The PDK used here is ASAP7 with modified .lib files: the timing, capacitance and power values were changed, while the .lef, .gds and wire RC files are unchanged. All results below are for the modified .lib, and differ from what the original PDK gives.

File: src/rtl/ctrl_unit.sv
// ctrl_unit: fetch/decode/execute sequencer driving the 8-bit datapath controls.
// Define CTRL_CALL_EN to add CALL/RET with a one-deep return register.
module ctrl_unit #(
  parameter logic [7:0] RESET_PC = 8'h00
) (
  input  logic       clk_ctrl,
  input  logic       rst_ctrl,
  output logic [7:0] pc_ctrl,
  input  logic [7:0] instr_ctrl,
  output logic [1:0] muxsel_ctrl,
  output logic [7:0] imm_ctrl,
  output logic       accwr_ctrl,
  output logic [2:0] rfaddr_ctrl,
  output logic       rfwr_ctrl,
  output logic [2:0] alusel_ctrl,
  output logic [1:0] shiftsel_ctrl,
  output logic       outen_ctrl,
  input  logic       zero_ctrl,
  input  logic       positive_ctrl,
  output logic       halted_ctrl
);

  // state  | meaning
  // FETCH  | latch opcode byte into ir, pc+1
  // FETCH2 | latch operand byte into op2, pc+1
  // EXEC   | drive decoded controls for one cycle, resolve jumps
  // HALT   | controls idle, pc frozen until reset
  typedef enum logic [1:0] {
    S_FETCH  = 2'd0,
    S_FETCH2 = 2'd1,
    S_EXEC   = 2'd2,
    S_HALT   = 2'd3
  } state_t;

  localparam logic [3:0] OP_LDA  = 4'h1;
  localparam logic [3:0] OP_STA  = 4'h2;
  localparam logic [3:0] OP_LDI  = 4'h3;
  localparam logic [3:0] OP_ALU  = 4'h4;
  localparam logic [3:0] OP_IN   = 4'h5;
  localparam logic [3:0] OP_OUT  = 4'h6;
  localparam logic [3:0] OP_JMP  = 4'h7;
  localparam logic [3:0] OP_JZ   = 4'h8;
  localparam logic [3:0] OP_JPOS = 4'h9;
`ifdef CTRL_CALL_EN
  localparam logic [3:0] OP_CALL = 4'hA;
  localparam logic [3:0] OP_RET  = 4'hB;
`endif
  localparam logic [3:0] OP_HALT = 4'hF;

  state_t     state_q, state_d;
  logic [7:0] pc_q, pc_d;
  logic [7:0] ir_q, ir_d;
  logic [7:0] op2_q, op2_d;
  logic       zflag_q, zflag_d;
  logic       pflag_q, pflag_d;
`ifdef CTRL_CALL_EN
  logic [7:0] ret_q, ret_d;
`endif

  logic [3:0] opc;
  logic       unused_ir3;

  assign opc        = ir_q[7:4];
  assign unused_ir3 = ir_q[3];

  function automatic logic is_two_byte(input logic [3:0] op);
    case (op)
      OP_LDI, OP_ALU, OP_JMP, OP_JZ, OP_JPOS: is_two_byte = 1'b1;
`ifdef CTRL_CALL_EN
      OP_CALL: is_two_byte = 1'b1;
`endif
      default: is_two_byte = 1'b0;
    endcase
  endfunction

  always_ff @(posedge clk_ctrl or posedge rst_ctrl) begin
    if (rst_ctrl) state_q <= S_FETCH;
    else          state_q <= state_d;
  end

  always_comb begin
    state_d = state_q;
    case (state_q)
      S_FETCH:  state_d = is_two_byte(instr_ctrl[7:4]) ? S_FETCH2 : S_EXEC;
      S_FETCH2: state_d = S_EXEC;
      S_EXEC:   state_d = (opc == OP_HALT) ? S_HALT : S_FETCH;
      default:  state_d = S_HALT;
    endcase
  end

  always_comb begin
    muxsel_ctrl   = 2'b00;
    accwr_ctrl    = 1'b0;
    rfwr_ctrl     = 1'b0;
    alusel_ctrl   = 3'b000;
    shiftsel_ctrl = 2'b00;
    outen_ctrl    = 1'b0;
    if (state_q == S_EXEC) begin
      case (opc)
        OP_LDA: begin
          muxsel_ctrl = 2'b01;
          accwr_ctrl  = 1'b1;
        end
        OP_STA: rfwr_ctrl = 1'b1;
        OP_LDI: begin
          muxsel_ctrl = 2'b11;
          accwr_ctrl  = 1'b1;
        end
        OP_ALU: begin
          alusel_ctrl   = op2_q[4:2];
          shiftsel_ctrl = op2_q[1:0];
          accwr_ctrl    = 1'b1;
        end
        OP_IN: begin
          muxsel_ctrl = 2'b10;
          accwr_ctrl  = 1'b1;
        end
        OP_OUT:  outen_ctrl = 1'b1;
        default: ;
      endcase
    end
  end

  assign halted_ctrl = (state_q == S_HALT);
  assign pc_ctrl     = pc_q;
  assign imm_ctrl    = op2_q;
  assign rfaddr_ctrl = ir_q[2:0];

  always_comb begin
    pc_d  = pc_q;
    ir_d  = ir_q;
    op2_d = op2_q;
`ifdef CTRL_CALL_EN
    ret_d = ret_q;
`endif
    case (state_q)
      S_FETCH: begin
        ir_d = instr_ctrl;
        pc_d = pc_q + 8'd1;
      end
      S_FETCH2: begin
        op2_d = instr_ctrl;
        pc_d  = pc_q + 8'd1;
      end
      S_EXEC: begin
        case (opc)
          OP_JMP:  pc_d = op2_q;
          OP_JZ:   if (zflag_q) pc_d = op2_q;
          OP_JPOS: if (pflag_q) pc_d = op2_q;
`ifdef CTRL_CALL_EN
          // pc already points past the operand byte, i.e. the return address
          OP_CALL: begin
            ret_d = pc_q;
            pc_d  = op2_q;
          end
          OP_RET:  pc_d = ret_q;
`endif
          default: ;
        endcase
      end
      default: ;
    endcase
  end

  // Flags follow whatever value lands in the accumulator
  assign zflag_d = accwr_ctrl ? zero_ctrl     : zflag_q;
  assign pflag_d = accwr_ctrl ? positive_ctrl : pflag_q;

  always_ff @(posedge clk_ctrl or posedge rst_ctrl) begin
    if (rst_ctrl) begin
      pc_q    <= RESET_PC;
      ir_q    <= 8'h00;
      op2_q   <= 8'h00;
      zflag_q <= 1'b1;
      pflag_q <= 1'b1;
    end else begin
      pc_q    <= pc_d;
      ir_q    <= ir_d;
      op2_q   <= op2_d;
      zflag_q <= zflag_d;
      pflag_q <= pflag_d;
    end
  end

`ifdef CTRL_CALL_EN
  always_ff @(posedge clk_ctrl or posedge rst_ctrl) begin
    if (rst_ctrl) ret_q <= 8'h00;
    else          ret_q <= ret_d;
  end
`endif

endmodule

File: config.mk
export PLATFORM = asap7
export DESIGN_NAME = ctrl_unit
export DESIGN_NICKNAME = d
export VERILOG_FILES = /design/src/rtl/ctrl_unit.sv
export SDC_FILE = /design/constraint.sdc
export NUM_CORES = 1
export LEC_CHECK = 0
export BUFFER_PORTS_ARGS = -buffer_cell BUFx2_ASAP7_75t_R
export CORE_MARGIN = 2
export CORE_UTILIZATION = 45
export CORNER = TC
export CTS_BUF_LIST = BUFx8_ASAP7_75t_R
export DETAILED_ROUTE_END_ITERATION = 12
export PLACE_DENSITY = 0.69
export SLEW_MARGIN = 20
export SYNTH_ARGS = -nofsm -noshare
export SYNTH_HDL_FRONTEND = slang
export SYNTH_SLANG_ARGS = --single-unit
export TC_NLDM_LIB_FILES = /design/modified/asap7sc7p5t_AO_RVT_TT_nldm_211120.lib /design/modified/asap7sc7p5t_INVBUF_RVT_TT_nldm_220122.lib /design/modified/asap7sc7p5t_OA_RVT_TT_nldm_211120.lib /design/modified/asap7sc7p5t_SIMPLE_RVT_TT_nldm_211120.lib /design/modified/asap7sc7p5t_SEQ_RVT_TT_nldm_220123.lib
File: constraint.sdc
# times in ps, capacitances in fF
create_clock -name clk_ctrl -period 358 [get_ports clk_ctrl]
set_clock_uncertainty 15 [all_clocks]
set_input_delay 17.9 -clock clk_ctrl [delete_from_list [all_inputs] [get_ports clk_ctrl]]
set_output_delay 17.9 -clock clk_ctrl [all_outputs]
set_load 3 [all_outputs]
File: asap7_excerpts/config.mk
# Some lines of asap7/config.mk
# A value set with ?= is a default, which the design's own settings replace.
export DONT_USE_CELLS          = *x1p*_ASAP7* *xp*_ASAP7*
export DONT_USE_CELLS          += SDF* ICG*
export PLACE_DENSITY ?= 0.60
export MIN_ROUTING_LAYER       ?= M2
export MIN_CLK_ROUTING_LAYER   ?= M4
export MAX_ROUTING_LAYER       ?= M7
File: asap7_excerpts/tech.lef
# Some lines of asap7/lef/asap7_tech_1x_201209.lef
LAYER M1
  TYPE ROUTING ;
  DIRECTION VERTICAL ;
  PITCH 0.036 ;
  WIDTH 0.018 ;
END M1
LAYER M2
  TYPE ROUTING ;
  DIRECTION HORIZONTAL ;
  WIDTH 0.018 ;
  PITCH 0.045 0.036 ;
END M2
LAYER M3
  TYPE ROUTING ;
  DIRECTION VERTICAL ;
  PITCH 0.036 ;
  WIDTH 0.018 ;
END M3
LAYER M4
  TYPE ROUTING ;
  DIRECTION HORIZONTAL ;
  PITCH 0.048 ;
  WIDTH 0.024 ;
END M4
LAYER M5
  TYPE ROUTING ;
  DIRECTION VERTICAL ;
  PITCH 0.048 ;
  WIDTH 0.024 ;
END M5
LAYER M6
  TYPE ROUTING ;
  DIRECTION HORIZONTAL ;
  PITCH 0.064 ;
  WIDTH 0.032 ;
END M6
LAYER M7
  TYPE ROUTING ;
  DIRECTION VERTICAL ;
  PITCH 0.064 ;
  WIDTH 0.032 ;
  TYPE ROUTING ;
  DIRECTION VERTICAL ;
END M7
# Some lines of asap7/lef/asap7sc7p5t_28_R_1x_220121a.lef
SITE asap7sc7p5t
  CLASS CORE ;
  SIZE 0.054 BY 0.270 ;
END asap7sc7p5t
File: asap7_excerpts/setRC.tcl
# Some lines of asap7/setRC.tcl
# Resistance in kohm and capacitance in fF, per um of wire. Final timing uses extracted values instead.
set_layer_rc -layer M2 -resistance 4.62311E-02 -capacitance 1.84542E-01
set_layer_rc -layer M3 -resistance 3.63251E-02 -capacitance 1.53955E-01
set_layer_rc -layer M4 -resistance 2.03083E-02 -capacitance 1.89434E-01
set_layer_rc -layer M5 -resistance 1.93005E-02 -capacitance 1.71593E-01
set_layer_rc -layer M6 -resistance 1.18619E-02 -capacitance 1.76146E-01
set_layer_rc -layer M7 -resistance 1.25311E-02 -capacitance 1.47030E-01
set_wire_rc -signal -resistance 3.23151E-02 -capacitance 1.73323E-01
set_wire_rc -clock -resistance 5.13971E-02 -capacitance 1.44549E-01
File: asap7_excerpts/modified/cells.lib
/* modified .lib: these are not the original PDK's values */
/* Excerpt of the modified library that the flow read. It holds, for a selection of cell families,
   the type with the most instances after synthesis of the first run. Some cells of the worst setup
   path after synthesis of the first run are included. Some of that path's arcs have their delay
   table, with only the index points near the path's slews and loads. Of an arc's conditions, only
   those that set its delay on the path are kept. The other tables are samples, cut to their first
   index points. All files have the units and conditions of the first. Other cells, attributes and
   tables are omitted. */
/* /design/modified/asap7sc7p5t_AO_RVT_TT_nldm_211120.lib (modified) */
library (asap7sc7p5t_AO_RVT_TT_nldm_211120) {
  delay_model : table_lookup;
  capacitive_load_unit (1,ff);
  leakage_power_unit : "1pW";
  time_unit : "1ps";
  voltage_unit : "1V";
  nom_voltage : 0.7;
  lu_table_template (delay_template_7x7_x1) {
    variable_1 : input_net_transition;
    variable_2 : total_output_net_capacitance;
  }
  power_lut_template (power_template_7x7_x1) {
    variable_1 : input_transition_time;
    variable_2 : total_output_net_capacitance;
  }
  cell (AO21x1_ASAP7_75t_R) {
    area : 0.08748;
    leakage_power () {
      value : 264.506;
    }
    pin (Y) {
      direction : output;
      function : "(A1 * A2) + (B)";
      internal_power () {
        related_pin : "B";
        when : "(!A1 * !A2)";
        rise_power (power_template_7x7_x1) {
          index_1 ("5, 10");
          index_2 ("0.72, 1.44");
          values ( \
            "0.0586218, 0.0609731", \
            "0.056209, 0.0584275" \
          );
        }
      }
    }
    pin (A1) {
      direction : input;
      capacitance : 0.533784;
    }
    pin (A2) {
      direction : input;
      capacitance : 0.547219;
    }
    pin (B) {
      direction : input;
      capacitance : 0.547908;
    }
  }
  cell (AOI21x1_ASAP7_75t_R) {
    area : 0.11664;
    pin (Y) {
      direction : output;
      function : "(!A1 * !B) + (!A2 * !B)";
      timing () {
        related_pin : "A2";
        timing_sense : negative_unate;
        timing_type : combinational;
        cell_fall (delay_template_7x7_x1) {
          index_1 ("20, 40");
          index_2 ("5.76, 11.52, 23.04");
          values ( \
            "23.3464, 38.0942, 67.4113", \
            "27.6619, 42.428, 71.8441" \
          );
        }
      }
    }
    pin (A1) {
      direction : input;
      capacitance : 1.06802;
    }
    pin (A2) {
      direction : input;
      capacitance : 0.924757;
    }
    pin (B) {
      direction : input;
      capacitance : 1.089;
    }
  }
}
/* /design/modified/asap7sc7p5t_INVBUF_RVT_TT_nldm_220122.lib (modified) */
library (asap7sc7p5t_INVBUF_RVT_TT_nldm_211120) {
  lu_table_template (delay_template_7x7_x1) {
    variable_1 : input_net_transition;
    variable_2 : total_output_net_capacitance;
  }
  cell (BUFx2_ASAP7_75t_R) {
    area : 0.0729;
    leakage_power () {
      value : 287.859;
    }
    pin (Y) {
      direction : output;
      function : "A";
      timing () {
        related_pin : "A";
        timing_sense : positive_unate;
        timing_type : combinational;
        cell_rise (delay_template_7x7_x1) {
          index_1 ("5, 10");
          index_2 ("1.44, 2.88, 5.76");
          values ( \
            "21.938, 26.2332, 33.9731", \
            "24.2409, 28.4458, 36.3276" \
          );
        }
      }
    }
    pin (A) {
      direction : input;
      capacitance : 0.528936;
    }
  }
  cell (INVx1_ASAP7_75t_R) {
    area : 0.04374;
    leakage_power () {
      value : 69.576;
    }
    pin (Y) {
      direction : output;
      function : "!A";
      timing () {
        related_pin : "A";
        timing_sense : negative_unate;
        timing_type : combinational;
        cell_rise (delay_template_7x7_x1) {
          index_1 ("20, 40, 80");
          index_2 ("1.44, 2.88, 5.76");
          values ( \
            "15.574, 21.5879, 33.1067", \
            "21.1126, 28.8008, 40.7611", \
            "28.6858, 39.5155, 55.406" \
          );
        }
      }
    }
    pin (A) {
      direction : input;
      capacitance : 0.626127;
    }
  }
}
/* /design/modified/asap7sc7p5t_OA_RVT_TT_nldm_211120.lib (modified) */
library (asap7sc7p5t_OA_RVT_TT_nldm_211120) {
  lu_table_template (delay_template_7x7_x1) {
    variable_1 : input_net_transition;
    variable_2 : total_output_net_capacitance;
  }
  power_lut_template (power_template_7x7_x1) {
    variable_1 : input_transition_time;
    variable_2 : total_output_net_capacitance;
  }
  cell (OA21x2_ASAP7_75t_R) {
    area : 0.10206;
    leakage_power () {
      value : 307.632;
    }
    pin (Y) {
      direction : output;
      function : "(A1 * B) + (A2 * B)";
      internal_power () {
        related_pin : "B";
        when : "(!A1 * A2)";
        rise_power (power_template_7x7_x1) {
          index_1 ("5, 10");
          index_2 ("1.44, 2.88");
          values ( \
            "0.159618, 0.167331", \
            "0.156215, 0.163696" \
          );
        }
      }
    }
    pin (A1) {
      direction : input;
      capacitance : 0.709996;
    }
    pin (A2) {
      direction : input;
      capacitance : 0.74866;
    }
    pin (B) {
      direction : input;
      capacitance : 0.732997;
    }
  }
  cell (OA33x2_ASAP7_75t_R) {
    area : 0.1458;
    pin (Y) {
      direction : output;
      function : "(A1 * B1) + (A1 * B2) + (A1 * B3) + (A2 * B1) + (A2 * B2) + (A2 * B3) + (A3 * B1) + (A3 * B2) + (A3 * B3)";
      timing () {
        related_pin : "A3";
        timing_sense : positive_unate;
        timing_type : combinational;
        when : "(!A1 * !A2 * B1 * B2 * !B3)";
        cell_fall (delay_template_7x7_x1) {
          index_1 ("40, 80, 160");
          index_2 ("1.44, 2.88");
          values ( \
            "61.825, 67.4185", \
            "76.3102, 82.0468", \
            "97.2111, 103.293" \
          );
        }
      }
    }
    pin (A1) {
      direction : input;
      capacitance : 0.660164;
    }
    pin (A2) {
      direction : input;
      capacitance : 0.621862;
    }
    pin (A3) {
      direction : input;
      capacitance : 0.704564;
    }
    pin (B1) {
      direction : input;
      capacitance : 0.702543;
    }
    pin (B2) {
      direction : input;
      capacitance : 0.677731;
    }
    pin (B3) {
      direction : input;
      capacitance : 0.748887;
    }
  }
  cell (OAI21x1_ASAP7_75t_R) {
    area : 0.11664;
    pin (Y) {
      direction : output;
      function : "(!A1 * !A2) + (!B)";
      timing () {
        related_pin : "B";
        timing_sense : negative_unate;
        timing_type : combinational;
        when : "(!A1 * A2)";
        cell_rise (delay_template_7x7_x1) {
          index_1 ("20, 40, 80");
          index_2 ("0.72, 1.44");
          values ( \
            "12.5755, 15.3456", \
            "16.7284, 20.6749", \
            "22.3751, 27.8606" \
          );
        }
      }
    }
    pin (A1) {
      direction : input;
      capacitance : 1.42387;
    }
    pin (A2) {
      direction : input;
      capacitance : 1.2192;
    }
    pin (B) {
      direction : input;
      capacitance : 1.60088;
    }
  }
}
/* /design/modified/asap7sc7p5t_SIMPLE_RVT_TT_nldm_211120.lib (modified) */
library (asap7sc7p5t_SIMPLE_RVT_TT_nldm_211120) {
  lu_table_template (delay_template_7x7_x1) {
    variable_1 : input_net_transition;
    variable_2 : total_output_net_capacitance;
  }
  cell (AND3x1_ASAP7_75t_R) {
    area : 0.08748;
    leakage_power () {
      value : 194.467;
    }
    pin (Y) {
      direction : output;
      function : "(A * B * C)";
    }
    pin (A) {
      direction : input;
      capacitance : 0.849247;
    }
    pin (B) {
      direction : input;
      capacitance : 0.796342;
    }
    pin (C) {
      direction : input;
      capacitance : 0.795298;
    }
  }
  cell (AND4x1_ASAP7_75t_R) {
    area : 0.10206;
    pin (Y) {
      direction : output;
      function : "(A * B * C * D)";
      timing () {
        related_pin : "A";
        timing_sense : positive_unate;
        timing_type : combinational;
        cell_rise (delay_template_7x7_x1) {
          index_1 ("10, 20, 40");
          index_2 ("1.44, 2.88, 5.76");
          values ( \
            "34.2591, 41.7652, 55.0039", \
            "37.0469, 44.583, 57.8272", \
            "42.7048, 50.2467, 63.5502" \
          );
        }
      }
    }
    pin (A) {
      direction : input;
      capacitance : 0.856253;
    }
    pin (B) {
      direction : input;
      capacitance : 0.79563;
    }
    pin (C) {
      direction : input;
      capacitance : 0.790998;
    }
    pin (D) {
      direction : input;
      capacitance : 0.817602;
    }
  }
  cell (NAND2x1_ASAP7_75t_R) {
    area : 0.08748;
    leakage_power () {
      value : 126.817;
    }
    pin (Y) {
      direction : output;
      function : "(!A) + (!B)";
      timing () {
        related_pin : "A";
        timing_sense : negative_unate;
        timing_type : combinational;
        cell_rise (delay_template_7x7_x1) {
          index_1 ("5, 10");
          index_2 ("0.72, 1.44");
          values ( \
            "10.896, 14.0084", \
            "12.6971, 15.9117" \
          );
        }
      }
    }
    pin (A) {
      direction : input;
      capacitance : 1.46547;
    }
    pin (B) {
      direction : input;
      capacitance : 1.46569;
    }
  }
  cell (NOR2x1_ASAP7_75t_R) {
    area : 0.08748;
    leakage_power () {
      value : 170.691;
    }
    pin (Y) {
      direction : output;
      function : "(!A * !B)";
      timing () {
        related_pin : "A";
        timing_sense : negative_unate;
        timing_type : combinational;
        cell_rise (delay_template_7x7_x1) {
          index_1 ("5, 10, 20");
          index_2 ("0.72, 1.44, 2.88");
          values ( \
            "8.54645, 11.13, 16.2197", \
            "9.93105, 12.535, 17.6512", \
            "12.1294, 15.0269, 20.1705" \
          );
        }
      }
    }
    pin (A) {
      direction : input;
      capacitance : 0.981333;
    }
    pin (B) {
      direction : input;
      capacitance : 0.996836;
    }
  }
  cell (OR3x1_ASAP7_75t_R) {
    area : 0.08748;
    leakage_power () {
      value : 159.046;
    }
    pin (Y) {
      direction : output;
      function : "(A) + (B) + (C)";
      timing () {
        related_pin : "A";
        timing_sense : positive_unate;
        timing_type : combinational;
        cell_rise (delay_template_7x7_x1) {
          index_1 ("5, 10");
          index_2 ("0.72, 1.44");
          values ( \
            "10.1116, 12.4374", \
            "11.3851, 13.7065" \
          );
        }
      }
    }
    pin (A) {
      direction : input;
      capacitance : 0.733471;
    }
    pin (B) {
      direction : input;
      capacitance : 0.685797;
    }
    pin (C) {
      direction : input;
      capacitance : 0.686152;
    }
  }
  cell (TIEHIx1_ASAP7_75t_R) {
    area : 0.04374;
    leakage_power () {
      value : 1.42924;
    }
    pin (H) {
      direction : output;
      function : "1";
    }
  }
  cell (XNOR2x2_ASAP7_75t_R) {
    area : 0.16038;
    leakage_power () {
      value : 298.037;
    }
    pin (Y) {
      direction : output;
      function : "(A * B) + (!A * !B)";
      timing () {
        related_pin : "A";
        timing_sense : positive_unate;
        timing_type : combinational;
        when : "B";
        cell_rise (delay_template_7x7_x1) {
          index_1 ("5, 10");
          index_2 ("1.44, 2.88, 5.76");
          values ( \
            "16.7581, 19.5862, 24.4431", \
            "17.6417, 20.4695, 25.3273" \
          );
        }
      }
    }
    pin (A) {
      direction : input;
      capacitance : 1.35199;
    }
    pin (B) {
      direction : input;
      capacitance : 1.30708;
    }
  }
}
/* /design/modified/asap7sc7p5t_SEQ_RVT_TT_nldm_220123.lib (modified) */
library (asap7sc7p5t_SEQ_RVT_TT_nldm_220123) {
  lu_table_template (delay_template_7x7) {
    variable_1 : input_net_transition;
    variable_2 : total_output_net_capacitance;
  }
  power_lut_template (passive_power_template_7x1) {
    variable_1 : input_transition_time;
  }
  cell (DFFASRHQNx1_ASAP7_75t_R) {
    area : 0.37908;
    leakage_power () {
      value : 386.664;
    }
    pin (QN) {
      direction : output;
      function : "IQN";
      timing () {
        related_pin : "CLK";
        timing_sense : non_unate;
        timing_type : rising_edge;
        cell_fall (delay_template_7x7) {
          index_1 ("5, 10");
          index_2 ("2.88, 5.76");
          values ( \
            "81.3315, 97.5808", \
            "83.4239, 99.6731" \
          );
        }
      }
    }
    pin (CLK) {
      direction : input;
      capacitance : 0.64343;
      internal_power () {
        when : "(!D * !RESETN * !SETN * !QN)";
        rise_power (passive_power_template_7x1) {
          index_1 ("5, 10, 20");
          values ( \
            "0.173559, 0.17167, 0.168498" \
          );
        }
      }
    }
    pin (D) {
      direction : input;
      capacitance : 0.780734;
    }
    pin (RESETN) {
      direction : input;
      capacitance : 1.02831;
    }
    pin (SETN) {
      direction : input;
      capacitance : 1.50044;
    }
    ff (IQN,IQNN) {
      clear : "!SETN";
      clocked_on : "CLK";
      next_state : "!D";
      preset : "!RESETN";
    }
  }
}
# results with the modified .lib
# Word-level counts from Yosys, hierarchy flattened

Index checks and enable logic that the tools add are counted.

Register bits: 28
Word-level logic and storage cells: 55
Input bits: 12
Output and inout port bits: 30

Equal/unequal tests: 21
Add/sub/neg operators: 1
Mux-type cells: 21
Reduce and logical (&&, ||, !) cells: 6

Operator list:

| cell                                                 | count |
|---|---|
| equality test 4 x 3 -> 1 bit (second input constant) | 6 |
| case mux 8 bit (3 select lines)                      | 1 |
| equality test 4 bit (second input constant)          | 5 |
| two-way mux 8 bit                                    | 2 |
| case mux 8 bit (2 select lines)                      | 1 |
| equality test 4 x 2 -> 1 bit (second input constant) | 3 |
| case mux 2 bit (3 select lines)                      | 2 |
| two-way mux 2 bit                                    | 5 |
| adder 8 x 1 -> 8 bit (second input constant)         | 1 |
| two-way mux 1 bit                                    | 8 |
| two-way mux 3 bit                                    | 2 |
| != test 3 bit (second input constant)                | 2 |
| OR reduction 5 bit                                   | 1 |
| equality test 2 bit (second input constant)          | 2 |
| equality test 4 x 1 -> 1 bit (second input constant) | 1 |
| != test 4 x 1 -> 1 bit (second input constant)       | 1 |
| AND reduction 4 bit                                  | 1 |
| OR reduction 4 bit                                   | 1 |
| equality test 2 x 1 -> 1 bit (second input constant) | 1 |
| logical NOT 2 bit                                    | 1 |
| nonzero test 2 bit                                   | 1 |
| OR reduction 2 bit                                   | 1 |

# Longest topological paths before layout

Gate-level depths: netlist of the first run.

Word-level depth: 6
Depth in mapped cells: 7
Mapped depth without buffers: 5

# Worst setup path before layout of the first run

No wires, ideal clock.

Path kind: reg-to-reg
Start point: reg ir_q[7]
End point: reg pc_q[7], in the netlist pc_ctrl[7]
Setup time: 30.4 ps
Setup slack: 53.5 ps
Data arrival time: 259.1 ps
Cell stages (with the launch flop): 6
Required time: 312.6 ps
Buffers on the path: 0
Period minus slack after synthesis: 304.5 ps
Path through: DFFASRHQNx1 INVx1 AND4x1 AOI21x1 OA33x2 OAI21x1

Longest elaborated chain between the ends: 3
Elaborated cells between the ends (all ways): 9
Classes of those cells: 6 x eq/ne; 2 x mux; 1 x reduce/logical

Ends and longest elaborated chain:

| element                                                                       | line | RTL |
|---|---|---|
| from (decl)                                                                   | 52   | `logic [7:0] ir_q, ir_d;` |
| from (signal assigned)                                                        | 178  | `ir_q <= ir_d;` |
| equality test 4 bit / equality test 4 x 3 -> 1 bit (equally long branches)    | 146  | `case (opc)` |
| case mux 8 bit (3 select lines) (tied with other cells)                       | 146  |  |
| case mux 8 bit (2 select lines) / AND reduction 4 bit (equally long branches) | --   |  |
| to (signal assigned)                                                          | 177  | `pc_q <= pc_d;` |
| to (decl)                                                                     | 51   | `logic [7:0] pc_q, pc_d;` |

Several ways; a longest one is shown, not always the timed one.
A chain may end at the register's enable or synchronous reset.

# Worst setup path after layout of the first run

Start point: reg ir_q[7]
End point: out alusel_ctrl[2]

Longest elaborated chain between the ends: 3

Ends and longest elaborated chain:

| element                      | line | RTL |
|---|---|---|
| equality test 4 x 3 -> 1 bit | 99   | `case (opc)` |
| two-way mux 3 bit            | 99   |  |
| two-way mux 3 bit            | 98   | `if (state_q == S_EXEC) begin` |
| to (decl)                    | 15   | `output logic [2:0] alusel_ctrl,` |

Every way passes these cells.

# The excerpt's cells in the synthesized netlist of the first run

Cells by type:

| library cell                  | count | total area (um2) |
|---|---|---|
| INVx1                         | 28    | 1.225 |
| DFFASRHQNx1                   | 27    | 10.235 |
| OA21x2                        | 18    | 1.837 |
| AO21x1                        | 15    | 1.312 |
| NAND2x1                       | 15    | 1.312 |
| OR3x1                         | 12    | 1.050 |
| AND3x1                        | 9     | 0.787 |
| NOR2x1                        | 8     | 0.700 |
| BUFx2                         | 7     | 0.510 |
| OAI21x1                       | 5     | 0.583 |
| XNOR2x2                       | 2     | 0.321 |
| AOI21x1                       | 2     | 0.233 |
| AND4x1                        | 2     | 0.204 |
| OA33x2                        | 1     | 0.146 |
| TIEHIx1                       | 1     | 0.044 |
| types not in the excerpt (12) | 25    | 2.901 |
| total                         | 177   | 23.401 |

# Cell delays on the worst setup path before layout of the first run

No wires, ideal clock.

Path kind: reg-to-reg
Clock arrival at the launching flip-flop: 0.0 ps

Arc by arc:

| library cell | timing arc | edges      | slew at the input (ps) | fanout | load capacitance (fF) | arc delay (ps) | output arrival (ps) |
|---|---|---|---|---|---|---|---|
| DFFASRHQNx1  | CLK->QN    | rise->fall | 0.0                    | 4      | 3.74                  | 84.1           | 84.1 |
| INVx1        | A->Y       | fall->rise | 52.8                   | 3      | 2.85                  | 32.1           | 116.1 |
| AND4x1       | A->Y       | rise->rise | 38.0                   | 2      | 1.47                  | 42.3           | 158.4 |
| AOI21x1      | A2->Y      | rise->fall | 24.1                   | 8      | 5.92                  | 24.6           | 183.1 |
| OA33x2       | A3->Y      | fall->fall | 40.8                   | 1      | 1.60                  | 62.7           | 245.8 |
| OAI21x1      | B->Y       | fall->rise | 22.1                   | 1      | 0.78                  | 13.3           | 259.1 |

Data arrival time: 259.1 ps
Required time: 312.6 ps
Setup slack: 53.5 ps

# results with the modified .lib
==> flow_metrics.tcl, run 1 <==
set metrics [dict create \
    status "finished with violations" \
    violations "negative hold slack" \
    clk_latency_ps 64 \
    nNetsFinal 289 \
    worstPathCellList "BUFx3 -> AND3x2 -> NAND3x1 -> NOR2x1 -> BUFx2" \
    reg2reg_depth 6 \
    multi_input_area_um2 10.8 \
    grt_overflow 0 \
    die-width_um 11.2 \
    slew_headroom_pct 53.2 \
    hp-class "primary input to register" \
    cts_buffers 3 \
    avgSynthCellArea_um2 0.132 \
    final_common_cell "BUFx2" \
    ys_ff_latch 27 \
    critPathBufInv 2 \
    synth.area.top_cells "DFFASRHQNx1 44%, OA21x2 7.9%, AO21x1 5.6%, NAND2x1 5.6%, INVx1 5.2%" \
    antennaDiodeCount 0 \
    rsz0062_at_grt "no" \
    drc 0 \
    synth.largest_area_cell "DFFASRHQNx1" \
    grt_pass1_wl_um 809 \
    cp.arrival_ps 312 \
    synth_cell_types 27 \
    power.leakage_nw 41.1 \
    crit_path_end_kind "output port" \
    fmax_ghz 2.90 \
    grt_max_degree 25 \
    die_h_um 11.2 \
    start_util_pct 46.8 \
    rrSetupSlack_ps 30 \
    grt_pass1_vias 1692 \
    peakVddDrop_uv 4580 \
    portBuffers 41 \
    fillers 290 \
    ant_nets 0 \
    maxSlewViolCount 0 \
    clock_path_buffers 2 \
    track_usage_pct 4.95 \
    power_uw 565 \
    hpwl_um 400 \
    drive_gt1_share_pct 44.2 \
    num_vias 1879 \
    drt-initial-drc-count 54 \
    synth_area_um2 23.4 \
    dieArea_um2 126 \
    hold_ws_ps -0.369 \
    seq_area_um2 10.2 \
    finalHoldViolCount 1 \
    required_ps 325 \
    pin_count 42 \
    gp_congestion 0.540 \
    yosysSeqAreaShare_pct 43.7 \
    start_kind "register" \
    cts_tree "done" \
    wl_per_cell_um 1.57 \
    finalSetupViolCount 0 \
    clk_pin_slew_worst_paths_ps 28 \
    mostFrequentLayoutCells "62 x BUFx2, 28 x INVx1, 27 x DFFASRHQNx1, 27 x TIEHIx1, 18 x OA21x2" \
    tns_ps 0 \
    h-tree-depth 1 \
    yosysTopAreaCellShare_pct 43.7 \
    fin_crit_sh_pct 96.5 \
    synthToLayoutAreaGrowth_pct 35.8 \
    drtPass1Iterations 4 \
    cp_max_fo 6 \
    cp_num_cells 5 \
    ys.warnings.count 1 \
    power_density_mw_per_mm2 17800 \
    clkSinkCount 27 \
    worst_pin_slew_ps 150 \
    syn-instance-count 177 \
    routed_wl_um 515 \
    critPathMaxStageDelay_ps 80 \
    core_area_um2 50.0 \
    cp_slowest_cell "DFFASRHQNx1" \
    cap_violations 0 \
    path_class "register to output port" \
    min_period_ps 345 \
    crit_family "simple AND/OR/NAND/NOR gates" \
    viasPerCell 5.73 \
    row_count 26 \
    hold_depth 3 \
    cts_root_buffer "BUFx8" \
]
-- sequential cells by signal, indices dropped and copies added (netlist names) --
register and cells:
state_q 2, imm_ctrl 8, ir_q 7, pc_ctrl 8, zflag_q 1, pflag_q 1
-- worst register-to-register path, delay by kind of cell, from the launching register on --
kind	cells	stage delay (ps)
compound gates	3	104
buf+inv	1	43
flops	1	91
simple gates	2	52
-- cell type report --
| type | instances | area share [%] |
|---|---|---|
| clock inverters | 1 | 0.229 |
| inverters | 29 | 4.04 |
| tie cells | 27 | 3.72 |
| flip-flops and latches | 27 | 32.2 |
| repair buffers | 80 | 19.4 |
| well taps | 52 | 4.77 |
| clock buffers | 3 | 1.65 |
| multi-input cells | 109 | 34.0 |
-- synthesized netlist by cell type, drive strengths merged --
cell type / n
INV: 29
AND4: 2
BUF: 11
OR2: 3
AND3: 11
OA21: 18
AOI21: 2
NOR2: 8
AO21: 15
OA211: 4
NAND2: 15
XNOR2: 2
AOI211: 1
OR5: 1
NAND3: 1
NOR3: 1
DFFASRHQN: 27
OAI21: 5
AO32: 1
OA33: 1
OR3: 12
AND2: 6
TIEHI: 1
-- what timing repair did --
item                                   in CTS  in global routing
setup endpoints to repair                   6                  6
pin swaps                                   0                  0
endpoints found under the hold margin      29                  0
gates resized for setup                     0                  0
hold buffers                               21                  0
setup buffers                               3                  8
-- worst paths after layout --
| check | start | to |
|---|---|---|
| setup / recovery | ir_q[7] | alusel_ctrl[2] |
| hold / removal | instr_ctrl[4] | imm_ctrl[4] |
| setup reg to reg | ir_q[5] | pc_ctrl[7] |
| hold reg to reg | pc_ctrl[7] | pc_ctrl[7] |
| max in group asynchronous | rst_ctrl | ir_q[7] |
| min in group asynchronous | rst_ctrl | imm_ctrl[3] |
-- logic make-up after synthesis --
logic type,count (synthesis),share of synthesized area (%)
simple gates,60,24.0
compound gates,47,20.8
buf+inv,40,9.91
flops,27,43.7
xor+xnor,2,1.37
other cells,1,0.187
-- through the flow --
stage	hold slack [ps]	cell area, µm²	instances	utilization (%)	setup WS [ps]
floorplan	17.6	24.5	203	-	53.5
global placement	38.8	28.7	292	57.3	42.4
detailed placement	38.9	28.7	292	57.3	38.7
CTS	0.824	31.1	320	62.1	1.51
global route	1.26	31.8	328	63.5	1.12
finish	-0.369	31.8	328	63.5	12.6
-- routing by layer --
layer	routed length, µm	vias to the layer above	global-route usage [%]
M1	-	748	-
M6	0	0	0
M7	0	-	0
M3	264	97	10.3
M2	190	1003	10.3
M5	19	0	1.52
M4	40	31	1.89
-- power by group --
part / total [mW] / internal, mW / switching [mW]
combinational: 0.364 / 0.137 / 0.226
sequential: 0.147 / 0.103 / 0.0440
clock: 0.0548 / 0.0190 / 0.0358
total: 0.565 / 0.259 / 0.306
Note: power is estimated with default switching activity, not from simulation.
==> run 2: changes to the inputs <==
--- a/config.mk
+++ b/config.mk
@@ -5,6 +5,7 @@
 export SDC_FILE = /design/constraint.sdc
 export NUM_CORES = 1
 export LEC_CHECK = 0
+export ABC_AREA = 1
 export BUFFER_PORTS_ARGS = -buffer_cell BUFx2_ASAP7_75t_R
 export CORE_MARGIN = 2
 export CORE_UTILIZATION = 45
# results with the modified .lib
==> flow_metrics.tcl, run 2 <==
set metrics [dict create \
    row_count 27 \
    route.m4.wl_um 33 \
    die-width_um 11.5 \
    critPathMaxStageDelay_ps 83 \
    nNetsFinal 307 \
    required_ps 325 \
    place_inst 313 \
    core_area_um2 53.9 \
    drive_gt1_share_pct 35.7 \
    fmax_ghz 2.89 \
    grt_overflow 0 \
    holdPathEnd "imm_ctrl[3]" \
    final_common_cell "BUFx2" \
    cp_slowest_cell "DFFASRHQNx1" \
    cap_violations 0 \
    min_period_ps 346 \
    synth_area_um2 25.0 \
    synth_flop_cell "DFFASRHQNx1" \
    grt_pass1_wl_um 813 \
    synthTopCellsByCount "46 x NOR2x1, 34 x INVx1, 27 x DFFASRHQNx1" \
    clk_pin_slew_worst_paths_ps 26 \
    wl_m3_um 243 \
    m4_usage_pct 1.58 \
    clock_path_buffers 2 \
    peakVddDrop_uv 3970 \
    cp.arrival_ps 313 \
    viasPerCell 5.37 \
    fillers 341 \
    synth.area.top_cells "DFFASRHQNx1 41%, NOR2x1 16%, AOI21x1 7.5%, AO21x1 7.3%, INVx1 5.9%" \
    status "completed" \
    synth_comb_area_leader "simple AND/OR/NAND/NOR gates" \
    antennaDiodeCount 0 \
    drc 0 \
    hpwl_um 393 \
    path_class "register to output port" \
    critPathBufInv 3 \
    yosysSeqAreaShare_pct 40.9 \
    grt_max_degree 18 \
    avgSynthCellArea_um2 0.127 \
    clkSinkCount 27 \
    crit_family "simple AND/OR/NAND/NOR gates" \
    worst_pin_slew_ps 130 \
    grt_busiest_layer "M2" \
    die_h_um 11.5 \
    synthAdderAreaFrac_pct 0 \
    rr_endpoint "pc_ctrl[5]" \
    hp-class "primary input to register" \
    yosysMostFrequentCell "NOR2x1" \
    hold_depth 4 \
    h-tree-depth 1 \
    async_reset_ff_share_pct 100 \
    tns_ps 0 \
    slew_headroom_pct 59.4 \
    yosysTopAreaCellShare_pct 40.9 \
    routed_wl_um 492 \
    drt-initial-drc-count 31 \
    ant_nets 0 \
    dieArea_um2 131 \
    wl_m2_um 196 \
    worstPathCellList "INVx2 -> NOR2x1 -> AND2x2 -> NAND2x1 -> AND2x2 -> INVx1 -> BUFx2" \
    power.leakage_nw 41.0 \
    track_usage_pct 4.58 \
    power_density_mw_per_mm2 16700 \
    cp_max_fo 5 \
    synth_compound_area_share_pct 20.0 \
    syn-instance-count 197 \
    synth.largest_area_cell "DFFASRHQNx1" \
    rrSetupSlack_ps 38 \
    m3_usage_pct 9.18 \
    rsz0062_at_grt "no" \
    maxSlewViolCount 0 \
    synthSimpleGateAreaFrac_pct 26.3 \
    drtPass1Iterations 4 \
    start_util_pct 46.4 \
    crit_path_end_kind "output port" \
    finalSetupViolCount 0 \
    grt_pass1_vias 1743 \
    pin_count 42 \
    start_kind "register" \
    power_uw 553 \
    synth_xor_area_share_pct 1.92 \
    cts_tree "done" \
    finalHoldViolCount 0 \
    ys.warnings.count 1 \
    gp_congestion 0.577 \
    holdCritStartpoint "instr_ctrl[3]" \
    clk_latency_ps 62 \
    portBuffers 41 \
    wl_per_cell_um 1.41 \
    hold_ws_ps 1.70 \
    mostFrequentLayoutCells "65 x BUFx2, 46 x NOR2x1, 33 x INVx1" \
    cts_root_buffer "BUFx8" \
    worstReg2RegStart "ir_q[4]" \
    ys_ff_latch 27 \
    reg2reg_depth 7 \
    final_cells 348 \
    cts_buffers 3 \
    grt_use_m2_pct 10.2 \
    num_vias 1868 \
    cpMostUsedCell "AND2x2" \
    synthToLayoutAreaGrowth_pct 32.4 \
    fin_crit_sh_pct 96.6 \
    synth_cell_types 26 \
    final_util_pct 61.5 \
]
run 2: tightest hold or removal path, delay by kind of cell:
family,cells,cell delay (ps)
buf+inv,3,64
compound gates,1,19
run 2: what timing repair did:
item / 4_1_cts / 5_1_grt
hold buffers: 24 / 0
setup buffers: 2 / 5
resized for setup: 1 / 1
cloned: 0 / 0
endpoints found under the hold margin: 28 / 0
endpoints found under the setup margin: 6 / 6
pin swaps: 0 / 1
run 2: worst max path at each step:
stage               slack, ps         end       start  cells after the start
global route              0.8  accwr_ctrl  state_q[0]                      7
CTS                         4  accwr_ctrl     ir_q[6]                      6
floorplan                  61  pc_ctrl[5]     ir_q[7]                      8
finish                     12  accwr_ctrl  state_q[0]                      7
global placement           46  pc_ctrl[5]     ir_q[4]                      7
detailed placement         43  pc_ctrl[5]     ir_q[4]                      7
run 2: report_power, final:
part	internal, mW	switching (mW)
Sequential	0.0997	0.0537
Combinational	0.116	0.232
Clock	0.0185	0.0334
run 2: per-stage QoR:
step | cell area (µm²) | worst slack, ps
2_1_floorplan | 26.2 | 60.7
3_3_place_gp | 30.2 | 46.2
3_5_place_dp | 30.2 | 42.8
4_1_cts | 32.7 | 4.17
5_1_grt | 33.2 | 0.795
6_report | 33.2 | 12.0
run 2: cell families (layout without fill, tap and decap cells):
group,Yosys count,in the layout
compound gates,46,46
xor+xnor,3,3
buf+inv,47,118
flops,27,27
other cells,1,27
simple gates,73,73
run 2: area by class of cell:
type	instances	area (µm²)	share of cell area (%)
clock inverters	1	0.0437	0.132
tie cells	27	1.18	3.56
well taps	54	1.57	4.75
multi-input cells	122	12.1	36.4
inverters	37	1.76	5.32
repair buffers	77	5.79	17.5
flip-flops and latches	27	10.2	30.9
clock buffers	3	0.525	1.58
run 2: per-layer routing:
metal / vias up / share of wire, %
M5: 0 / 3.9
M1: 774 / -
M4: 26 / 6.7
M6: 0 / 0
M7: - / 0
M3: 79 / 49
M2: 989 / 40
==> run 3: changes to the inputs <==
--- a/config.mk
+++ b/config.mk
@@ -13,6 +13,7 @@
 export CTS_BUF_LIST = BUFx8_ASAP7_75t_R
 export DETAILED_ROUTE_END_ITERATION = 12
 export PLACE_DENSITY = 0.69
+export SETUP_SLACK_MARGIN = 50.0
 export SLEW_MARGIN = 20
 export SYNTH_ARGS = -nofsm -noshare
 export SYNTH_HDL_FRONTEND = slang
# results with the modified .lib
==> flow_metrics.tcl, run 3 (same netlist as run 2, synthesis figures left out) <==
set metrics [dict create \
    clkSinkCount 27 \
    status "completed" \
    min_period_ps 325 \
    stdcell_area_um2 36.1 \
    fmax_ghz 3.08 \
    power_frac_seq_pct 24.8 \
    viasPerCell 5.40 \
    required_ps 325 \
    slew_headroom_pct 59.6 \
    final_common_cell "BUFx2" \
    h-tree-depth 1 \
    maxSlewViolCount 0 \
    crit_path_end_kind "output port" \
    track_usage_pct 4.97 \
    drtPass1Iterations 4 \
    fillers 319 \
    cts_tree "done" \
    row_count 27 \
    start_kind "register" \
    routed_wl_um 530 \
    internal_power_uw 266 \
    finalSetupViolCount 0 \
    clk_pin_slew_worst_paths_ps 27 \
    cap_violations 0 \
    rsz0062_at_grt "yes" \
    power.leakage_nw 51.6 \
    place_inst 313 \
    peakVddDrop_uv 4140 \
    grt_pass1_vias 1864 \
    placement.cell_area_um2 30.2 \
    seq_area_um2 10.2 \
    mostFrequentLayoutCells "55 x BUFx2, 36 x NOR2x1, 33 x INVx1" \
    nNetsFinal 322 \
    drive_gt1_share_pct 42.4 \
    power_uw 615 \
    core_area_um2 53.9 \
    clock_path_buffers 2 \
    fin_crit_sh_pct 90.8 \
    final_cells 363 \
    drc 0 \
    p_comb_share_pct 66.6 \
    cts_buffers 3 \
    wl_m2_um 208 \
    worst_pin_slew_ps 129 \
    die-width_um 11.5 \
    drt-initial-drc-count 27 \
    hpwl_um 393 \
    path_class "register to output port" \
    die_h_um 11.5 \
    finalHoldViolCount 0 \
    switching_share_pct 56.7 \
    clk_latency_ps 63 \
    ant_nets 0 \
    portBuffers 41 \
    num_vias 1961 \
    synthToLayoutAreaGrowth_pct 44.2 \
    wl_m3_um 271 \
    route.m4.wl_um 35 \
    hp-class "primary input to register" \
    pwr-share-clk_pct 8.6 \
    cts_root_buffer "BUFx8" \
    dieArea_um2 131 \
    power_density_mw_per_mm2 17000 \
    tns_ps 0 \
    antennaDiodeCount 0 \
    p_switching_uw 348 \
    multi_input_area_um2 12.9 \
    pin_count 42 \
    gp_congestion 0.577 \
    grt_pass1_wl_um 882 \
    grt_max_degree 18 \
    cp.arrival_ps 292 \
    grt_overflow 0 \
    cp_max_fo 5 \
    start_util_pct 46.4 \
    wl_per_cell_um 1.46 \
]
==> run 3: layer usage <==
metal,part of all wire [%],up-vias,GRT usage [%]
M6,0,0,0
M5,2.6,0,1.04
M2,39,1042,10.6
M3,51,89,10.5
M4,6.6,26,1.73
M7,0,-,0
M1,-,804,-
==> run 3: path summary, 6_finish.rpt <==
path	start	end	slack (ps)	cells past startpoint
max in group asynchronous	rst_ctrl	imm_ctrl[5]	203	5
setup / recovery	state_q[0]	shiftsel_ctrl[1]	33	7
hold reg to reg	pc_ctrl[7]	pc_ctrl[7]	52	1
hold / removal	instr_ctrl[3]	imm_ctrl[3]	1	4
setup reg to reg	ir_q[4]	pc_ctrl[0]	42	8
min in group asynchronous	rst_ctrl	pc_ctrl[6]	5	4
==> run 3: power by group through the flow <==
stage / clock network (mW) / registers, mW / logic (mW)
after floorplan: 0 / 0.141 / 0.299
after global placement: 0 / 0.160 / 0.329
after detailed placement: 0 / 0.159 / 0.331
after CTS: 0.0527 / 0.151 / 0.388
after global routing: 0.0550 / 0.157 / 0.434
final: 0.0526 / 0.153 / 0.410
==> run 3: cell type report <==
type,count,share of cell area (%)
clock buffer,3,1.45
clock inverter,1,0.121
inverter,37,4.92
multi-input combinational,122,35.7
sequential,27,28.3
tap,54,4.36
tie,27,3.27
timing repair buffer,92,21.8
==> run 3: repair_timing <==
item | 4_1_cts | 5_1_grt
pin swaps | 11 | 4
gates resized for setup | 26 | 15
setup endpoints to repair | 16 | 21
hold buffers | 24 | 0
endpoints found under the hold margin | 28 | 0
setup buffers | 18 | 4
==> run 3: through the flow <==
step	setup slack [ps]	hold slack, ps	util (%)
after floorplan	60.7	5.34	-
after global placement	46.2	28.3	56.0
after detailed placement	42.8	28.5	56.0
after CTS	36.6	2.01	65.1
after global routing	24.3	2.99	67.0
final	33.0	1.30	67.0
==> run 3: critical path: stages, from the launching register on <==
cell and delay (ps):
DFFASRHQNx1 82, INVx2 19, NOR2x2 16, AND2x4 30
NAND2x2 15, OR2x6 22, NOR2x1 10, BUFx3 30
